$ cat config.mk
export PLATFORM = ihp-sg13g2
export DESIGN_NAME = gate_pipe
export DESIGN_NICKNAME = d
export VERILOG_FILES = /design/src/rtl/gate_pipe_pkg.sv /design/src/rtl/gate_reduce.sv /design/src/rtl/gate_pipe.sv
export SDC_FILE = /design/constraint.sdc
export NUM_CORES = 1
export LEC_CHECK = 0
export BUFFER_PORTS_ARGS = -buffer_cell sg13g2_buf_4
export CAP_MARGIN = 20
export CORE_UTILIZATION = 60
export CTS_BUF_LIST = sg13g2_buf_8
export CTS_CLUSTER_SIZE = 8
export DETAILED_ROUTE_END_ITERATION = 10
export PLACE_DENSITY = 0.87
export SYNTH_ARGS = -nofsm -noshare
export SYNTH_HDL_FRONTEND = slang
export SYNTH_HIERARCHICAL = 1
export SYNTH_SLANG_ARGS = --single-unit
$ cat constraint.sdc
create_clock -name clk -period 2.22 [get_ports clk]
set_input_delay 0.333 -clock clk [delete_from_list [all_inputs] [get_ports clk]]
set_output_delay 0.333 -clock clk [all_outputs]
set_load 0.005 [all_outputs]
$ cat src/rtl/gate_pipe_pkg.sv
// Shared definitions for gate_pipe: function-select codes and skid buffer state encoding.
package gate_pipe_pkg;

    localparam logic [2:0] OP_AND  = 3'd0;
    localparam logic [2:0] OP_OR   = 3'd1;
    localparam logic [2:0] OP_XOR  = 3'd2;
    localparam logic [2:0] OP_NAND = 3'd3;
    localparam logic [2:0] OP_NOR  = 3'd4;
    localparam logic [2:0] OP_XNOR = 3'd5;
    localparam logic [2:0] OP_NOT  = 3'd6;
    localparam logic [2:0] OP_BUF  = 3'd7;

    typedef enum logic [1:0] {
        EMPTY = 2'd0,
        ONE   = 2'd1,
        FULL  = 2'd2
    } skid_state_e;

endpackage

$ cat src/rtl/gate_reduce.sv
// Combinational bitwise reduction of NIN operands of WIDTH bits under a 3-bit function select.
module gate_reduce
    import gate_pipe_pkg::*;
#(
    parameter int WIDTH = 8,
    parameter int NIN   = 2
) (
    input  logic [NIN*WIDTH-1:0] in_data,
    input  logic [2:0]           op,
    output logic [WIDTH-1:0]     result
);

    logic [WIDTH-1:0] and_v;
    logic [WIDTH-1:0] or_v;
    logic [WIDTH-1:0] xor_v;
    logic [WIDTH-1:0] opnd0;

    // Fold all operands into AND/OR/XOR vectors, then pick or invert per op.
    always_comb begin
        and_v  = {WIDTH{1'b1}};
        or_v   = {WIDTH{1'b0}};
        xor_v  = {WIDTH{1'b0}};
        opnd0  = in_data[WIDTH-1:0];
        for (int k = 0; k < NIN; k++) begin
            and_v = and_v & in_data[k*WIDTH +: WIDTH];
            or_v  = or_v  | in_data[k*WIDTH +: WIDTH];
            xor_v = xor_v ^ in_data[k*WIDTH +: WIDTH];
        end
        case (op)
            OP_AND:  result = and_v;
            OP_OR:   result = or_v;
            OP_XOR:  result = xor_v;
            OP_NAND: result = ~and_v;
            OP_NOR:  result = ~or_v;
            OP_XNOR: result = ~xor_v;
            OP_NOT:  result = ~opnd0;
            OP_BUF:  result = opnd0;
            default: result = {WIDTH{1'b0}};
        endcase
    end

endmodule

$ cat src/rtl/gate_pipe.sv
// Registered multi-operand logic gate behind a 2-entry skid buffer (main M, skid S)
// with a registered in_ready and a wrapping accepted-transaction counter.
module gate_pipe
    import gate_pipe_pkg::*;
#(
    parameter int WIDTH = 8,
    parameter int NIN   = 2,
    parameter int CNT_W = 16
) (
    input  logic                 clk,
    input  logic                 rst,
    input  logic                 in_valid,
    output logic                 in_ready,
    input  logic [2:0]           in_op,
    input  logic [NIN*WIDTH-1:0] in_data,
    output logic                 out_valid,
    input  logic                 out_ready,
    output logic [WIDTH-1:0]     out_data,
    output logic [2:0]           out_op,
    output logic [CNT_W-1:0]     acc_count
);

    skid_state_e      state_q, state_d;
    logic [WIDTH-1:0] m_data_q, m_data_d;
    logic [WIDTH-1:0] s_data_q, s_data_d;
    logic [2:0]       m_op_q, m_op_d;
    logic [2:0]       s_op_q, s_op_d;
    logic [CNT_W-1:0] cnt_q, cnt_d;
    logic             in_ready_q, out_valid_q;
    logic [WIDTH-1:0] result_s;
    logic             in_fire_s, out_fire_s;

    gate_reduce #(
        .WIDTH (WIDTH),
        .NIN   (NIN)
    ) u_reduce (
        .in_data (in_data),
        .op      (in_op),
        .result  (result_s)
    );

    assign in_fire_s  = in_valid && in_ready_q;
    assign out_fire_s = out_valid_q && out_ready;

    // Skid buffer next-state and data steering; results enter M when it frees up, else S.
    always_comb begin
        state_d  = state_q;
        m_data_d = m_data_q;
        m_op_d   = m_op_q;
        s_data_d = s_data_q;
        s_op_d   = s_op_q;
        cnt_d    = in_fire_s ? cnt_q + CNT_W'(1) : cnt_q;
        case (state_q)
            EMPTY: begin
                if (in_fire_s) begin
                    m_data_d = result_s;
                    m_op_d   = in_op;
                    state_d  = ONE;
                end else begin
                    state_d  = EMPTY;
                end
            end
            ONE: begin
                if (in_fire_s && !out_fire_s) begin
                    s_data_d = result_s;
                    s_op_d   = in_op;
                    state_d  = FULL;
                end else if (in_fire_s && out_fire_s) begin
                    m_data_d = result_s;
                    m_op_d   = in_op;
                    state_d  = ONE;
                end else if (out_fire_s) begin
                    state_d  = EMPTY;
                end else begin
                    state_d  = ONE;
                end
            end
            FULL: begin
                if (out_fire_s) begin
                    m_data_d = s_data_q;
                    m_op_d   = s_op_q;
                    state_d  = ONE;
                end else begin
                    state_d  = FULL;
                end
            end
            default: begin
                state_d = EMPTY;
            end
        endcase
    end

    // State, data and handshake registers; flags are derived from the next state so they stay registered.
    always_ff @(posedge clk or posedge rst) begin
        if (rst) begin
            state_q     <= EMPTY;
            m_data_q    <= {WIDTH{1'b0}};
            m_op_q      <= 3'd0;
            s_data_q    <= {WIDTH{1'b0}};
            s_op_q      <= 3'd0;
            cnt_q       <= {CNT_W{1'b0}};
            in_ready_q  <= 1'b1;
            out_valid_q <= 1'b0;
        end else begin
            state_q     <= state_d;
            m_data_q    <= m_data_d;
            m_op_q      <= m_op_d;
            s_data_q    <= s_data_d;
            s_op_q      <= s_op_d;
            cnt_q       <= cnt_d;
            in_ready_q  <= (state_d != FULL);
            out_valid_q <= (state_d != EMPTY);
        end
    end

    assign in_ready  = in_ready_q;
    assign out_valid = out_valid_q;
    assign out_data  = m_data_q;
    assign out_op    = m_op_q;
    assign acc_count = cnt_q;

endmodule

==> results of run 1 <==
==> flip-flops by register name (all words and copies together) (netlist names) <==
name       flops
acc_count     16
out_data       8
s_data_q       8
out_op         3
s_op_q         3
state_q        2
in_ready       1
out_valid      1
==> critical path: stages (launching register included) <==
cell and delay (ns):
dfrbpq_1 0.25, nor2b_2 0.25, a22oi_1 0.10, a21oi_1 0.22, buf_1 0.26, mux2_1 0.21
==> through the flow <==
| step | utilization | instances | total power [mW] |
|---|---|---|---|
| 2_1_floorplan | - | 234 | 1.99 |
| 3_3_place_gp | 0.724 | 295 | 2.30 |
| 3_5_place_dp | 0.724 | 295 | 2.32 |
| 4_1_cts | 0.758 | 310 | 2.82 |
| 5_1_grt | 0.758 | 310 | 2.93 |
| 6_report | 0.758 | 310 | 2.80 |
==> report_power, final <==
part	switching (mW)	internal, mW
combinational	0.258	0.476
clock	0.183	0.305
sequential	0.151	1.43
total	0.591	2.21
==> final cells by class <==
cell class,instances,share of cell area
inverter,7,0.00700
sequential,42,0.378
clock buffer,9,0.0390
timing repair buffer,71,0.163
multi-input combinational,175,0.408
clock inverter,6,0.00600
==> logic make-up after synthesis <==
| group | synth area share |
|---|---|
| AO/OA/AOI/OAI | 0.0975 |
| XOR/XNOR | 0.0770 |
| buffers and inverters | 0.0542 |
| flip-flops | 0.455 |
| multiplexers | 0.132 |
| AND/OR/NAND/NOR | 0.184 |
==> metal layers <==
layer	global-route usage	up-vias	wire length, µm
Metal3	0.114	37	3300
Metal1	-	1032	-
Metal5	0	-	0
Metal2	0.182	873	3950
Metal4	0.00129	0	228
==> worst paths after layout <==
kind / from / endpoint / slack, ns
worst max-delay path: state_q[1] / out_data[1] / 0.81
worst min-delay path: acc_count[15] / acc_count[15] / 0.28
worst max register to register: state_q[1] / out_data[1] / 0.81
worst min register to register: acc_count[15] / acc_count[15] / 0.28
max in group asynchronous: rst / acc_count[7] / 1.22
min in group asynchronous: rst / out_op[2] / 0.48
==> synth_stat cells, types with 4 or more instances <==
library cell / count / area [µm²]
nor2_1: 8 / 58.1
a221oi_1: 8 / 116
nor2b_1: 7 / 63.5
nand2_1: 6 / 43.5
mux2_1: 33 / 599
nor4_1: 8 / 87.1
nand4_1: 4 / 43.5
xnor2_1: 10 / 145
xor2_1: 14 / 203
a21o_1: 9 / 114
a21oi_1: 11 / 99.8
inv_1: 7 / 38.1
dfrbpq_1: 42 / 2060
nand3_1: 5 / 45.4
o21ai_1: 11 / 99.8
and3_1: 8 / 102
nand3b_1: 16 / 203
==> run metrics, run 1 <==
outcome finished, final reports clean; first-pass GRT wire length between 10000 and 15000 µm; ANT nets after route 0; # rows 22; antenna cells 0; pre-CTS setup slack approximately 0.76 ns; Filler cells ~310; Critical Path RT around 2.3 ns; flops & latches, synth 42; Post-Syn Instances approximately 230; fraction of layout cells with a size suffix above 1 0.219; DR pass1 iterations 4; max-fanout violation count 0; Mapped Avg Cell Area 19.3 µm²; I/O pin cnt 52; pwr/cell area 515 nW/µm²; via/cell ratio 6.26; placed wire-length estimate 5770 µm; hold path cells 1; GRT Total Usage 0.0723; Synth warnings 4; synthesized cell area 4520 µm²; commonest cells after routing, fill and taps aside 51 x buf_4, 42 x dfrbpq_1, 33 x mux2_1; startpoint class of the critical path flip-flop; CP arrival ~1.5 ns; sequential element share of the synthesized area 0.455; final wirelength ~7500 µm; Core ar. roughly 7200 µm²; fmax ~710 MHz; commonest non-fill, non-tap cell in the layout buf_4; post-route clock period utilization 0.637; final setup margin ~0.81 ns; Max Cap Viol 0; Worst Skew roughly 0.0015 ns; Die ar. ~15000 µm²; sequential cell area 2060 µm²; Die Ht roughly 120 µm; Taps Inserted 0; Die X about 120 µm; Inserted Clock Buffers 9; measured slew at the worst slew-check pin slightly below 0.3 ns; hold_buf cts 0; Synth Flop Type dfrbpq_1; CP max FO 8; routability-driven placement congestion ratio 0.489; area of the multi-input gates 2220 µm²; Final TNS setup 0 ns; DRC violations left 0; # setup viols final 0; largest net degree at the start of global routing 9; routed via count approximately 2000; Slew Limit Fails 0; CTS sink cnt between 40 and 50; drt wl/cell 24.1 µm; CTS root buffer buf_8; Design Area, Final around 5400 µm²; port buffer count 51; Final #Nets around 330; dpl cell area between 5000 and 6000 µm²; vias in the first global route between 1500 and 2000; worst r2r path cells 5; starting density of the core 0.629; critical path type flip-flop to flip-flop; Clock Path Buffers 2; synthesis-to-layout area growth 20.4%; Lkg Pwr ~150 nW; Clock Pin Slew Worst Setup and Hold Paths ~0.03 ns; initial antenna violation count 0; Slew HR 0.881; Initial DRC Count slightly below 100; RSZ-0062 raised after global routing no; number of post-CTS setup repair buffers 0; Final Hold Fails 0; final worst path period need 1.41 ns; Yosys cell types 32; GRT Residual Overflow 0; worst min path class flip-flop to flip-flop; CTS-repair resized insts 0; CTS H-Tree Depth 3; later-pin clock latency in the skew report between 0.15 and 0.2 ns; WHS 0.275 ns; Max VDD drop approximately 3300 µV; TritonCTS clock tree built; syn nets 257; critical path endpoint category flip-flop
Note: power is estimated with default switching activity, not from simulation.
==> run 2: changes to the inputs <==
CORE_UTILIZATION = 52   (was 60)
PLACE_DENSITY = 0.8   (was 0.87)
clock period = 1.2 ns   (was 2.22 ns; I/O delays follow)
==> run metrics, run 2 (synthesized netlist as in run 1, its figures left out) <==
Final #Nets about 340; Final TNS setup 0 ns; Filler cells around 410; CTS sink cnt 42; CP arrival 1.11 ns; WHS 0.229 ns; crit-path cells nand4_1 -> or2_1 -> nor4_1 -> xor2_1; Initial DRC Count ~110; outcome finished, final reports clean; pwr/cell area about 940 nW/µm²; Die Ht about 130 µm; placed wire-length estimate between 6000 and 7000 µm; commonest cells after routing, fill and taps aside 51 x buf_4, 42 x dfrbpq_1, 33 x mux2_1; Worst Skew 0.00157 ns; fraction of layout cells with a size suffix above 1 0.228; Final Hold Fails 0; Inserted Clock Buffers 9; max reg flops 16; Max VDD drop around 7000 µV; Die ar. between 15000 and 20000 µm²; Worst path max stage delay ~0.23 ns; final worst path period need between 1 and 1.5 ns; largest net degree at the start of global routing 9; CP delay by family, top simple AND/OR/NAND/NOR gates; hold path cells 3; measured slew at the worst slew-check pin between 0.2 and 0.25 ns; GRT Total Usage 0.0688; Slew HR 0.902; Die X ~130 µm; Taps Inserted 0; I/O pin cnt 52; routed via count 1946; Max Cap Viol 0; CTS root buffer buf_8; CTS H-Tree Depth 3; ANT nets after route 0; vias in the first global route 2005; RSZ-0062 raised after global routing no; flop2flop setup slack 0.14 ns; critical path endpoint category flip-flop; Clock Pin Slew Worst Setup and Hold Paths approximately 0.030 ns; area of the multi-input gates 2220 µm²; number of post-CTS setup repair buffers 0; commonest non-fill, non-tap cell in the layout buf_4; CTS-repair resized insts 0; worst min path class primary input to flip-flop; # rows 24; Core ar. 8400 µm²; Critical Path RT roughly 1.2 ns; Lkg Pwr ~210 nW; antenna cells 0; slowest cell on the critical path dfrbpq_1; DR pass1 iterations 4; GRT Residual Overflow 0; routability-driven placement congestion ratio 0.511; placed cell count around 310; worst r2r path cells 4; Bufs and invs on worst path 0; synthesis-to-layout area growth 23.9%; Clock Path Buffers 2; max-fanout violation count 0; startpoint class of the critical path flip-flop; Reg-to-Reg End acc_count[15]; TritonCTS clock tree built; drt wl/cell 24.1 µm; later-pin clock latency in the skew report ~0.17 ns; post-route clock period utilization 0.886; post-route insts no fill 324; critical path type flip-flop to flip-flop; Hold Path Origin in_valid; WHS Endpoint acc_count[0]; sequential cell area 2060 µm²; reg2reg start acc_count[4]; starting density of the core 0.538; Slew Limit Fails 0; fmax around 940 MHz; final wirelength roughly 7800 µm; via/cell ratio between 6 and 7; hold_buf cts 0; port buffer count about 50; CP max FO 5; first-pass GRT wire length 12500 µm; initial antenna violation count 0; # setup viols final 0; DRC violations left 0; Tot Pwr 5.27 mW
-- run 2: area by class of cell --
cell class                 count  area share
sequential                    42       0.367
multi-input combinational    175       0.396
timing repair buffer          85       0.186
inverter                       7     0.00680
clock inverter                 6     0.00583
clock buffer                   9      0.0379
-- run 2: per-layer routing --
metal	global-route usage	vias up	wire length, µm	part of all wire
Metal1	-	1062	-	-
Metal2	0.180	858	4370	0.56
Metal3	0.104	26	3340	0.43
Metal4	0	0	113	0.014
Metal5	0	-	0	0
-- run 2: power by group --
| part | total, mW | internal [mW] | switching [mW] |
|---|---|---|---|
| combinational | 1.46 | 0.938 | 0.522 |
| clock | 0.921 | 0.565 | 0.356 |
| sequential | 2.89 | 2.65 | 0.247 |
-- run 2: worst reg2reg max path: cells and delay by family, from the launching register on --
| family | cells | stage delay [ns] |
|---|---|---|
| and+or+nand+nor | 3 | 0.58 |
| xor gates and xnor gates | 1 | 0.14 |
| DFF | 1 | 0.23 |
-- run 2: metrics by stage --
| stage | cell area (µm²) | setup slack, ns | util |
|---|---|---|---|
| after CTS | 5600 | 0.135 | 0.666 |
| after detailed placement | 5360 | 0.0395 | 0.637 |
| final | 5600 | 0.137 | 0.666 |
| after global placement | 5360 | 0.0745 | 0.637 |
| after floorplan | 4520 | 0.0800 | - |
| after global routing | 5600 | 0.0314 | 0.666 |
-- run 2: how the worst max path moves through the flow --
stage / startpoint / endpoint / cells past startpoint
after floorplan: rst / acc_count[0] / 1
after global placement: in_op[2] / out_data[0] / 8
after detailed placement: in_op[2] / out_data[0] / 8
after CTS: acc_count[4] / acc_count[15] / 4
after global routing: acc_count[4] / acc_count[15] / 4
final: acc_count[4] / acc_count[15] / 4
